## config.mk

```make
export PLATFORM = asap7
export DESIGN_NAME = sr_latch_network
export DESIGN_NICKNAME = d
export VERILOG_FILES = /design/src/rtl/sr_latch_network_pkg.sv /design/src/rtl/sr_latch_network_cell.sv /design/src/rtl/sr_latch_network.sv
export SDC_FILE = /design/constraint.sdc
export NUM_CORES = 1
export LEC_CHECK = 0
export ABC_AREA = 1
export BUFFER_PORTS_ARGS = -buffer_cell BUFx3_ASAP7_75t_R
export CORE_ASPECT_RATIO = 0.6
export CORE_MARGIN = 1.2
export CORE_UTILIZATION = 45
export CORNER = BC
export CTS_CLUSTER_DIAMETER = 40
export DETAILED_ROUTE_END_ITERATION = 8
export PLACE_DENSITY = 0.6
export SETUP_SLACK_MARGIN = 10.0
export SLEW_MARGIN = 0
export SYNTH_ARGS = -nofsm -noshare
export SYNTH_HDL_FRONTEND = slang
export SYNTH_SLANG_ARGS = --single-unit
```

## constraint.sdc

```tcl
# times in ps, capacitances in fF
create_clock -name clk -period 170 [get_ports clk]
set_input_delay 34 -clock clk [delete_from_list [all_inputs] [get_ports clk]]
set_output_delay 34 -clock clk [all_outputs]
set_load 5 [all_outputs]
```

## src/rtl/sr_latch_network_pkg.sv

```systemverilog
// Shared definitions for the SR-latch entropy network: LFSR geometry,
// sequencer phase type and the LFSR step function.
package sr_latch_network_pkg;

  localparam int          LFSR_W    = 16;
  localparam logic [15:0] LFSR_TAPS = 16'hB400;

  typedef enum logic {
    EXCITE  = 1'b0,
    RELEASE = 1'b1
  } phase_e;

  function automatic logic [LFSR_W-1:0] lfsr_step(input logic [LFSR_W-1:0] cur);
    logic [LFSR_W-1:0] nxt;
    nxt = (cur >> 1) ^ (cur[0] ? LFSR_TAPS : 16'h0000);
    return nxt;
  endfunction

endpackage

```

## src/rtl/sr_latch_network_cell.sv

```systemverilog
// One emulated SR latch: S=R=1 marks the cell metastable, and releasing both
// inputs resolves it to the supplied noise bit.
module sr_latch_cell
  import sr_latch_network_pkg::*;
(
  input  logic clk,
  input  logic reset,
  input  logic s,
  input  logic r,
  input  logic noise,
  output logic q,
  output logic meta
);

  logic q_q, q_d;
  logic meta_q, meta_d;

  // Latch behaviour for each S/R combination
  always_comb begin
    q_d    = q_q;
    meta_d = meta_q;
    case ({s, r})
      2'b10: begin
        q_d    = 1'b1;
        meta_d = 1'b0;
      end
      2'b01: begin
        q_d    = 1'b0;
        meta_d = 1'b0;
      end
      2'b11: begin
        meta_d = 1'b1;
      end
      2'b00: begin
        if (meta_q) begin
          q_d    = noise;
          meta_d = 1'b0;
        end else begin
          q_d    = q_q;
          meta_d = meta_q;
        end
      end
      default: begin
        q_d    = q_q;
        meta_d = meta_q;
      end
    endcase
  end

  // Cell state register
  always_ff @(posedge clk) begin
    if (reset) begin
      q_q    <= 1'b0;
      meta_q <= 1'b0;
    end else begin
      q_q    <= q_d;
      meta_q <= meta_d;
    end
  end

  assign q    = q_q;
  assign meta = meta_q;

endmodule

```

## src/rtl/sr_latch_network.sv

```systemverilog
// Bank of emulated SR latches excited/released in alternation; the resolved
// bits are XOR-folded into one registered random bit.
module sr_latch_network
  import sr_latch_network_pkg::*;
#(
  parameter int          NUM_LATCHES = 8,
  parameter logic [15:0] SEED        = 16'hACE1
) (
  input  logic clk,
  input  logic reset,
  input  logic enabled,
  output logic b
);

  localparam logic [LFSR_W-1:0] SEED_EFF = (SEED == 16'h0000) ? 16'h0001 : SEED;

  logic [LFSR_W-1:0]      lfsr_q, lfsr_d;
  phase_e                 phase_q, phase_d;
  logic                   pend_q, pend_d;
  logic                   b_q, b_d;
  logic [NUM_LATCHES-1:0] s_s, r_s, q_s, meta_s;

  // Cell drive; while disabled each cell is fed S=R=meta so it holds exactly
  always_comb begin
    s_s = meta_s;
    r_s = meta_s;
    if (enabled) begin
      if (phase_q == EXCITE) begin
        s_s = {NUM_LATCHES{1'b1}};
        r_s = {NUM_LATCHES{1'b1}};
      end else begin
        s_s = {NUM_LATCHES{1'b0}};
        r_s = {NUM_LATCHES{1'b0}};
      end
    end else begin
      s_s = meta_s;
      r_s = meta_s;
    end
  end

  // Sequencer, free-running noise source and output fold
  always_comb begin
    lfsr_d  = lfsr_step(lfsr_q);
    phase_d = EXCITE;
    pend_d  = pend_q;
    b_d     = b_q;
    if (enabled) begin
      case (phase_q)
        EXCITE:  phase_d = RELEASE;
        RELEASE: phase_d = EXCITE;
        default: phase_d = EXCITE;
      endcase
      if (pend_q) begin
        b_d    = ^q_s;
        pend_d = 1'b0;
      end else begin
        b_d = b_q;
      end
      if (phase_q == RELEASE) begin
        pend_d = 1'b1;
      end else begin
        pend_d = pend_d;
      end
    end else begin
      phase_d = EXCITE;
    end
  end

  // Network state register
  always_ff @(posedge clk) begin
    if (reset) begin
      lfsr_q  <= SEED_EFF;
      phase_q <= EXCITE;
      pend_q  <= 1'b0;
      b_q     <= 1'b0;
    end else begin
      lfsr_q  <= lfsr_d;
      phase_q <= phase_d;
      pend_q  <= pend_d;
      b_q     <= b_d;
    end
  end

  for (genvar i = 0; i < NUM_LATCHES; i++) begin : gen_cells
    sr_latch_cell u_cell (
      .clk   (clk),
      .reset (reset),
      .s     (s_s[i]),
      .r     (r_s[i]),
      .noise (lfsr_q[i]),
      .q     (q_s[i]),
      .meta  (meta_s[i])
    );
  end

  assign b = b_q;

endmodule

```

After elaboration in Yosys (flattened, before gate mapping)
Index checks and enable logic that the tools add are counted.
{"block": "totals", "in_bits": 3, "regBits": 35, "out_inout_bits": 1, "wordCells": 119}
{"block": "op_classes", "bitwise": 3, "muxes": 29, "eq_ne": 32, "n_reduce_logical": 35}
{"op": "equality test 2 bit, second input constant", "n": 16}
{"op": "case mux 1 bit (3 select lines)", "n": 8}
{"op": "nonzero test 3 bit", "n": 8}
{"op": "OR reduction 3 bit", "n": 8}
{"op": "case mux 1 bit (2 select lines)", "n": 9}
{"op": "AND reduction 2 bit", "n": 9}
{"op": "equality test 2 x 1 -> 1 bit, second input constant", "n": 8}
{"op": "zero test 2 bit", "n": 8}
{"op": "two-way mux 16 bit", "n": 1}
{"op": "two-way mux 8 bit", "n": 2}
{"op": "!= test 2 x 1 -> 1 bit, second input constant", "n": 8}
{"op": "XOR 15 x 16 -> 16 bit", "n": 1}
{"op": "two-way mux 1 bit", "n": 9}
{"op": "parity 8 bit", "n": 1}
{"op": "inverter 1 bit", "n": 2}
{"op": "OR reduction 2 bit", "n": 1}

Logic depth before layout (Yosys ltp)
Gate-level depths: netlist of the first run.
{"block": "logic_depth", "word_depth": 5, "mapped_depth": 4, "mapped_depth_nobuf": 4}

Modules after synthesis
A second synthesis of the first run with hierarchy kept.
{"block": "hier_totals", "cells_unflattened": 191, "hier_area_um2": 24.392}
{"mod": "sr_latch_cell", "seq_area_each_um2": 0.583, "n_inst": 8, "area_per_inst_um2": 1.735, "cells_each": 15}
{"mod": "sr_latch_network", "seq_area_each_um2": 5.540, "n_inst": 1, "area_per_inst_um2": 10.512, "cells_each": 71}

Worst setup path before layout of the first run
Ideal clock, no wire load.
{"block": "synth_path", "path_type": "register to register", "from": "register phase_q", "to": "register gen_cells[1].u_cell.q_q", "setup_time_ps": 10.1, "required_ps": 159.9, "setup_slack_ps": 41.0, "period_less_slack_ps": 129.0, "arrival_ps": 118.9, "n_path_buf": 0, "path_stages_with_launch": 5, "cell_sequence": "DFFHQNx1 > INVx1 > AND3x1 > NAND2x1 > OA211x2"}
{"block": "synth_between", "elab_chain_cells": 5, "elab_cells_between_ends": 9, "classes_between": "3 x eq/ne; 3 x mux; 3 x reduce/logical"}
{"element": "start: declaration", "line": "sr_latch_network.sv:18", "text": "phase_e phase_q, phase_d;"}
{"element": "start signal: assignment", "line": "sr_latch_network.sv:78", "text": "phase_q <= phase_d;"}
{"element": "two-way mux 8 bit *", "line": "sr_latch_network.sv:28", "text": "if (phase_q == EXCITE) begin"}
{"element": "two-way mux 8 bit *", "line": "sr_latch_network.sv:27", "text": "if (enabled) begin"}
{"element": "equality test 2 bit (tied with other cells)", "line": "sr_latch_network_cell.sv:22", "text": "case ({s, r})"}
{"element": "nonzero test 3 bit (no source line) / != test 2 x 1 -> 1 bit (equally long branches)"}
{"element": "AND reduction 2 bit (no source line)"}
{"element": "end signal: assignment", "line": "sr_latch_network_cell.sv:56", "text": "q_q <= q_d;"}
{"element": "end: declaration", "line": "sr_latch_network_cell.sv:15", "text": "logic q_q, q_d;"}
Mark *: on every way between the ends. The rest lies on a longest branch, timed or not.
A chain may end at the register's enable or synchronous reset.

Final worst setup path of the first run
{"block": "layout_path", "from": "register b_q (netlist: b)", "to": "output b"}
{"element": "start: declaration", "line": "sr_latch_network.sv:20", "text": "logic b_q, b_d;"}
{"element": "start signal: assignment", "line": "sr_latch_network.sv:75", "text": "b_q <= 1'b0;"}
{"element": "start signal: assignment", "line": "sr_latch_network.sv:80", "text": "b_q <= b_d;"}
{"element": "end: declaration", "line": "sr_latch_network.sv:12", "text": "output logic b"}
No word-level cell between the ends.

==> flow_summary.ini, run 1 <==
[hold_path]
hp-start = enabled
min_path_type = primary input to flop

[clocking]
clock_sinks = 35
clk_latency_ps = 38
cts_setup_buffers = 0
numCtsBuffers = 5
ctsResizeCount = 0
clockBufferDepth = 2
cts_root_buf = BUFx2
hold_buffers = 0
clkSlewWorstSetupHoldPaths_ps = 25
cts_tree = done
htreeDepth = 2

[worst_setup_path]
arrival_ps = 104
critical_path.max_fanout = 2
cpPeakStageDelay_ps = 39
setup.worst_path.start = b
crit_type = flop to primary output
cpLargestDelayFamily = flip-flops
slowest_stage = DFFHQNx1
cp_cell_sequence = INVx1 -> BUFx3
crit_required_ps = 136
r2r_slack_ps = 35
end_kind = primary output
worst_r2r_startpoint = phase_q
worst_setup_path_start_kind = flop
cp.buffers_inverters = 2

[floorplanning]
die_w_um = 10.8
dieArea_sq_um = 79.8
coreArea_sq_um = 40.4
fp-row-count = 18
pin_count = 4
die_h_um = 7.42
initial_utilization_pct = 46.7

[pwr]
switching_share_pct = 24.6
vdd_drop_max_mv = 5.74
seq_power_share_pct = 57.0
p_clk_share_pct = 34.3
p_switching_uw = 146
intPower_uw = 447
combPwrFrac_pct = 8.7
power_density_nw_per_um2 = 28600
total_power_uw = 593
p_leak_nw = 11.8

[global_routing]
overflow = 0
grtUsageTotal_pct = 4.02
grt_start_max_net_pins = 17
grt_pass1_wl_um = 406
first_global_vias = 965

[run_status]
outcome = complete, no violations

[placement]
globalplace.congestion = 0.548
dpl.hpwl_um = 167
io_buffers = 3
pre_cts_slack_ps = 27.7
placed_cells = 167

[layout]
area_growth_pct = 9.88
fin_nets = 141
final_common_cell = DFFHQNx1
antenna_cells = 0
layout-drive-gt1-share_pct = 21.6
final_cell_mix = DFFHQNx1 (35), INVx1 (18), AO21x1 (12), NOR2x1 (12), NAND2x1 (10)
layout.cells.non_filler = 175
fin_util_pct = 51.3

[yosys]
avgSynthCellArea_sq_um = 0.144
synth_cells = 131
synth-seq-area-share_pct = 54.1
yosys.area_share.simple_pct = 17.0
yosys_warnings = 1
ys_ff_latch = 35
mappedNetlistArea_sq_um = 18.9
synth_fa_ha_area_share_pct = 0
yosys.area_share.xor_xnor_pct = 6.33
synth_top_area_share_pct = 54.1
ys_top_cells_by_area = DFFHQNx1 (54%), AO21x1 (5.6%), NOR2x1 (5.6%)
yosys.cell_types.count = 20
synth-compound-area-share_pct = 16.0
synth_comb_area_leader = simple AND/OR/NAND/NOR gates
synth_area_leader_cell = DFFHQNx1
syn_nets = 134

[timing]
worst_slew_pin_slew_ps = 86.1
clock.fmax_mhz = 7230
drv_slew = 0
layout_setup_ws_ps = 31.6
relSlewSlack_pct = 73.1
finalCritPeriodShare_pct = 81.4
rsz0062_at_grt = false
setup_viol = 0
tns_ps = 0
hold_viol_final = 0
fin_skew_ps = 2.85
fin_crit_ps = 138

[routing]
wire_per_inst_um = 1.35
route.m3.wl_um = 101
firstDrtPassIters = 3
drtIter0Drc = 18
drc = 0
wl_m2_um = 116
route.m4.wl_um = 10
routed_wl_um = 236
via_count = 971
routed_via_density = 5.55
ant_nets = 0

[job]
cap_violations = 0
## Yosys cell counts (all sizes together)
master	instances
AND2	5
INV	19
BUF	5
AND3	5
AO21	12
XOR2	6
NOR2	12
AOI21	6
OA21	5
AOI211	1
DFFHQN	35
OA211	4
OR3	4
XNOR2	1
OAI21	1
NAND2	10
## metal layers
metal	GRT usage (%)	vias up	share of wire, %
M1	-	417	-
M2	9.52	522	49
M3	6.90	24	43
M4	1.69	8	4.2
M5	1.77	0	3.0
M6	0	0	0
M7	0	-	0
## cell families (layout without fill, tap and decap cells)
| logic type | Yosys count | after routing |
|---|---|---|
| AOI/OAI and AO/OA | 29 | 29 |
| DFF | 35 | 35 |
| buffers and inverters | 24 | 32 |
| xor gates and xnor gates | 7 | 7 |
| and+or+nand+nor | 36 | 36 |
## worst paths after layout
path,end,cells after the start
hold reg to reg,lfsr_q[11],1
setup reg to reg,gen_cells[1].u_cell.q,4
setup / recovery,b,2
hold / removal,phase_q,2
## state kept, by name, summed over array words and instances, names as in the netlist
register / count
b: 1
gen_cells.u_cell.meta: 8
gen_cells.u_cell.q: 8
lfsr_q: 16
pend_q: 1
phase_q: 1
## worst reg2reg max path, stage delays in order, from the launching register on
cell and delay (ps):
DFFHQNx1 55, INVx1 21, AND3x1 26, NAND2x1 7
OA211x2 25
## power groups by stage
| stage | sequential (mW) | combinational [mW] | clock, mW |
|---|---|---|---|
| finish | 0.338 | 0.0517 | 0.204 |
| global route | 0.339 | 0.0543 | 0.213 |
| CTS | 0.338 | 0.0518 | 0.206 |
| detailed placement | 0.349 | 0.0515 | 0 |
| global placement | 0.349 | 0.0513 | 0 |
| floorplan | 0.347 | 0.0475 | 0 |
## through the flow
step | area (sq um) | hold WS [ps]
after floorplan | 18.9 | 30.4
after global placement | 20.0 | 30.7
after detailed placement | 20.0 | 30.8
after CTS | 20.7 | 13.6
after global routing | 20.7 | 13.0
final | 20.7 | 14.9
## area by class of cell
cell class                 count  area (sq um)
timing repair buffer           5         0.437
clock buffer                   7         0.714
multi-input combinational     72          7.42
tap                           36          1.05
clock inverter                 1        0.0729
fill                         203          19.7
inverter                      19         0.846
sequential                    35          10.2
Note: power is estimated with default switching activity, not from simulation.
==> run 2: changes to the inputs <==
- ABC_AREA: 1 -> 0
- PLACE_DENSITY: 0.6 -> 0.62
- clock period: 170 -> 115 ps (I/O delays scaled with it)
==> run 2 against run 1 <==
The run now ends with negative setup slack unresolved; synthesized cell count is 6.1% lower; non-clock buffer count is 18 higher; register-to-register slack worse by 51 ps; area after synthesis unchanged; power increased by 54%; setup slack worse by 48 ps; via count grew 6.4%.
==> flow_summary.ini, run 2 <==
[yosys]
syn_nets = 126
yosys_warnings = 1
avgSynthCellArea_sq_um = 0.154
mappedNetlistArea_sq_um = 18.9
synthFlopType = DFFHQNx1
yosys-top-cells-count = DFFHQNx1 (35), NOR2x1 (14), INVx1 (13)
synth_fa_ha_area_share_pct = 0
yosysMostFrequentCell = DFFHQNx1
synth_area_leader_cell = DFFHQNx1
synth_cells = 123
synth_comb_area_leader = simple AND/OR/NAND/NOR gates
yosys.area_share.simple_pct = 17.5
synth-compound-area-share_pct = 13.5
synth-seq-area-share_pct = 54.1
ys_top_cells_by_area = DFFHQNx1 (54%), NOR2x1 (6.5%), OA21x2 (5.9%)
async_flop_share_pct = 0
synth_top_area_share_pct = 54.1
yosys.area_share.xor_xnor_pct = 9.03
ys_ff_latch = 35
yosys.cell_types.count = 22

[placement]
dpl.hpwl_um = 176
place_area_sq_um = 21.1
pre_cts_slack_ps = -19.2
placed_cells = 172
io_buffers = 3
globalplace.congestion = 0.534

[layout]
antenna_cells = 0
layout-drive-gt1-share_pct = 37.3
multi_input_area_sq_um = 7.81
top_register = lfsr_q
largest_reg_flops = 16
layout.cells.non_filler = 186
area_growth_pct = 20.2
fillers = 210
fin_area_sq_um = 22.7
final_cell_mix = DFFHQNx1 (34), BUFx3 (20), NOR2x1 (13), INVx1 (12), OA21x2 (11)
fin_nets = 152
final_common_cell = DFFHQNx1
fin_util_pct = 56.2
regArea_sq_um = 10.2

[routing]
wl_m2_um = 122
firstDrtPassIters = 3
drtIter0Drc = 47
route.m3.wl_um = 109
routed_via_density = 5.55
wire_per_inst_um = 1.41
drc = 0
via_count = 1033
route.m4.wl_um = 24
ant_nets = 0
routed.top_layer = M5
routed_wl_um = 263

[timing]
fin_skew_ps = 3.21
rsz0062_at_grt = true
worst_slew_pin_slew_ps = 41.9
layout_setup_ws_ps = -16.7
fin_crit_ps = 132
finalCritPeriodShare_pct = 115
drv_slew = 0
setup_viol = 15
hold_viol_final = 0
clock.fmax_mhz = 7590
relSlewSlack_pct = 86.9

[pwr]
intPower_uw = 684
vdd_drop_max_mv = 8.25
switching_share_pct = 25.0
p_switching_uw = 228
power_density_nw_per_um2 = 40200
p_leak_nw = 14.5
combPwrFrac_pct = 11.5
total_power_uw = 912
p_clk_share_pct = 33.1
seq_power_share_pct = 55.4

[clocking]
hold_buffers = 0
cts_root_buf = BUFx2
clockBufferDepth = 2
numCtsBuffers = 5
cts_tree = done
htreeDepth = 2
clk_latency_ps = 38
clkSlewWorstSetupHoldPaths_ps = 26
clock_sinks = 35

[floorplanning]
die_w_um = 10.8
fp-row-count = 18
die_h_um = 7.42
initial_utilization_pct = 46.7
pin_count = 4
dieArea_sq_um = 79.8
coreArea_sq_um = 40.4

[global_routing]
overflow = 0
grt_pass1_wl_um = 448
grtUsageTotal_pct = 4.55
grt_start_max_net_pins = 15
first_global_vias = 999

[worst_setup_path]
end_kind = flop
worst_setup_path_start_kind = flop
crit_required_ps = 146
critical_path.max_fanout = 2
crit_type = flop to flop
arrival_ps = 163

[run_status]
violations = negative setup slack
outcome = finished, violations left

[hold_path]
min_path_type = primary input to flop

[job]
cap_violations = 0
-- run 2: cell count changes after synthesis, moves of 3 or more --
cell and change:
INVx1 -5, AOI21x1 -6, AO21x1 -11, OA21x2 +6, XNOR2x1 +5, OAI21x1 +4, XOR2x1 -3
-- run 2: final cells by class --
type                    instances  area share (%)
flip-flops and latches         35            45.0
inverters                      14            2.83
clock buffers                   7            3.15
clock inverters                 1           0.321
well taps                      36            4.62
repair buffers                 23            9.63
multi-input cells              70            34.4
-- run 2: logic make-up (layout without fill, tap and decap cells) --
group | after synthesis | in the layout
DFF | 35 | 35
AOI/OAI and AO/OA | 22 | 22
and+or+nand+nor | 37 | 38
xor gates and xnor gates | 10 | 10
buffers and inverters | 19 | 45
-- run 2: final timing paths --
check,startpoint,endpoint,slack [ps],cells after the start
worst max register to register,gen_cells[0].u_cell.q,b,-17,4
worst max-delay path,gen_cells[0].u_cell.q,b,-17,4
worst min-delay path,reset,gen_cells[1].u_cell.q,4,3
worst min register to register,lfsr_q[8],lfsr_q[7],32,1
-- run 2: worst max-delay path: stages, from the launching register on --
cell and delay [ps]:
DFFHQNx1 46, XNOR2x1 21, XNOR2x1 20, XNOR2x1 18
OA211x2 20
-- run 2: per-layer routing --
layer / up-vias / track usage (%)
M7: - / 0
M6: 0 / 0
M5: 0 / 1.66
M4: 8 / 2.21
M3: 37 / 7.40
M2: 559 / 11.3
M1: 429 / -
-- run 2: what timing repair did --
item | CTS | global route
gates cloned | 1 | 0
setup endpoints to repair | 15 | 18
pin swaps | 1 | 5
setup buffers | 2 | 3
resized for setup | 5 | 0
-- run 2: power groups by stage --
stage / clock network (mW) / registers (mW) / logic, mW
2_1_floorplan: 0 / 0.520 / 0.0784
3_3_place_gp: 0 / 0.522 / 0.0957
3_5_place_dp: 0 / 0.522 / 0.0961
4_1_cts: 0.306 / 0.505 / 0.101
5_1_grt: 0.321 / 0.507 / 0.110
6_report: 0.302 / 0.505 / 0.105
-- run 2: through the flow --
step	TNS, ps	hold WS, ps
finish	-163	3.57
global route	-225	2.22
CTS	-126	3.66
detailed placement	-178	31.3
global placement	-167	30.6
floorplan	-95.8	30.4
==> run 3: changes to the inputs <==
--- a/config.mk
+++ b/config.mk
@@ -7,3 +7,2 @@
 export LEC_CHECK = 0
-export ABC_AREA = 0
 export BUFFER_PORTS_ARGS = -buffer_cell BUFx3_ASAP7_75t_R
==> constraint.sdc (replaced) <==
# times in ps, capacitances in fF
create_clock -name clk -period 115 [get_ports clk]
set_input_delay 17.25 -clock clk [delete_from_list [all_inputs] [get_ports clk]]
set_output_delay 17.25 -clock clk [all_outputs]
set_load 5 [all_outputs]
==> run 3 against run 2 <==
The run still ends with negative setup slack unresolved; final cell count is 1.6% lower; critical path type unchanged; register-to-register slack better by 2 ps; sequential cell count unchanged; clock skew fell by 0.47 ps; clock power is 14% lower; routed wire length down 1.9%; clock-buffer cell count rose by 1; first-iteration DRC count decreased by 53%; utilization fell by 1.3 points; critical path depth stayed put; sequential share of layout area is 1.0 points higher; global-route usage is 0.12 points lower; largest power group unchanged.
==> flow_summary.ini, run 3 (synthesis gave the netlist of run 2 again) <==
[worst_setup_path]
cp_cell_sequence = XNOR2x1 -> XNOR2x1 -> XNOR2x1 -> OA211x2
cpPeakStageDelay_ps = 46
worst_setup_path_start_kind = flop
slowest_stage = DFFHQNx1
crit_required_ps = 145
cp_common_cell = XNOR2x1
end_kind = flop
critical_path.max_fanout = 2
arrival_ps = 160
crit_type = flop to flop

[layout]
fin_nets = 149
fin_util_pct = 54.9
antenna_cells = 0
layout-drive-gt1-share_pct = 35.4
final_cell_mix = DFFHQNx1 (34), BUFx3 (17), NOR2x1 (13), INVx1 (12), OA21x2 (11)
area_growth_pct = 17.5
top_register = lfsr_q
largest_reg_flops = 16
final_common_cell = DFFHQNx1

[timing]
fin_crit_ps = 130
clock.fmax_mhz = 7720
layout_setup_ws_ps = -14.5
finalCritPeriodShare_pct = 113
drv_slew = 0
setup_viol = 15
rsz0062_at_grt = true
hold_viol_final = 0
tns_ps = -119
fin_skew_ps = 2.74
relSlewSlack_pct = 87.3
worst_slew_pin_slew_ps = 40.5

[placement]
globalplace.congestion = 0.542
io_buffers = 3
dpl.hpwl_um = 177

[clocking]
htreeDepth = 2
clkSlewWorstSetupHoldPaths_ps = 23
numCtsBuffers = 5
cts_tree = done
cts_root_buf = BUFx2
clock_sinks = 35
clk_latency_ps = 37
clockBufferDepth = 2

[run_status]
outcome = finished, violations left
violations = negative setup slack

[floorplanning]
initial_utilization_pct = 46.7
die_w_um = 10.8
pin_count = 4
die_h_um = 7.42
coreArea_sq_um = 40.4
dieArea_sq_um = 79.8
fp-row-count = 18

[pwr]
vdd_drop_max_mv = 7.56
power_density_nw_per_um2 = 39000
combPwrFrac_pct = 11.6
seq_power_share_pct = 58.3
switching_share_pct = 25.0
p_clk_share_pct = 30.0
p_leak_nw = 13.8
intPower_uw = 649
p_switching_uw = 216

[global_routing]
top_usage_layer = M2
grtUsageTotal_pct = 4.42
first_global_vias = 1009
overflow = 0
grt_start_max_net_pins = 15
use_m2_pct = 10.6
grtUsagem4_pct = 1.85
grt_pass1_wl_um = 434
use_m3_pct = 7.32

[routing]
via_count = 1003
drc = 0
ant_nets = 0
routed_via_density = 5.48
firstDrtPassIters = 3
drtIter0Drc = 22
routed_wl_um = 258
wire_per_inst_um = 1.41

[job]
cap_violations = 0

[hold_path]
min_path_type = primary input to flop
[run 3: cell types whose count changed in the layout (fill, tap and decap cells not counted), sizes merged]
cell,delta
BUF,-2
INV,-1
[run 3: per-stage QoR]
stage	power, mW	hold slack [ps]	area (sq um)	setup slack, ps	cells
after floorplan	0.599	26.1	19.0	-18.3	123
after global placement	0.617	30.7	21.1	-17.4	171
after detailed placement	0.617	30.9	21.1	-18.6	171
after CTS	0.869	10.5	22.1	-16.0	182
after global routing	0.893	10.1	22.2	-18.3	183
final	0.865	11.5	22.2	-14.5	183
[run 3: cell type report]
type | count | area (sq um)
well taps | 36 | 1.05
repair buffers | 20 | 1.85
fillers | 193 | 18.2
flip-flops and latches | 35 | 10.2
multi-input cells | 70 | 7.76
inverters | 14 | 0.642
clock buffers | 8 | 0.671
[run 3: power groups by stage]
| stage | registers, mW | clock network [mW] | logic, mW |
|---|---|---|---|
| 2_1_floorplan | 0.520 | 0 | 0.0784 |
| 3_3_place_gp | 0.522 | 0 | 0.0947 |
| 3_5_place_dp | 0.522 | 0 | 0.0951 |
| 4_1_cts | 0.505 | 0.265 | 0.0995 |
| 5_1_grt | 0.506 | 0.281 | 0.106 |
| 6_report | 0.505 | 0.260 | 0.100 |
[run 3: worst paths after layout]
path / startpoint / to / slack, ps / depth (start not counted)
setup / recovery: gen_cells[0].u_cell.q / b / -15 / 4
hold / removal: reset / gen_cells[3].u_cell.q / 12 / 4
setup reg to reg: gen_cells[0].u_cell.q / b / -15 / 4
hold reg to reg: lfsr_q[12] / lfsr_q[11] / 29 / 1
[run 3: per-layer routing]
layer  vias to the layer above  routed length [um]
M6                           0                   0
M1                         421                   -
M3                          30                 110
M2                         544                 124
M4                           8                  16
M5                           0                   7
M7                           -                   0
[run 3: timing repair]
item	in CTS	in global routing
resized for setup	4	0
setup buffers	1	1
hold endpoints to repair	5	0
hold buffers	1	0
pin swaps	3	6
cloned	1	0
endpoints found under the setup margin	16	18
[run 3: critical path: cells and delay by family, from the launching register on]
family / cells / cell delay [ps]
AOI/OAI and AO/OA: 1 / 20
xor gates and xnor gates: 3 / 57
DFF: 1 / 46
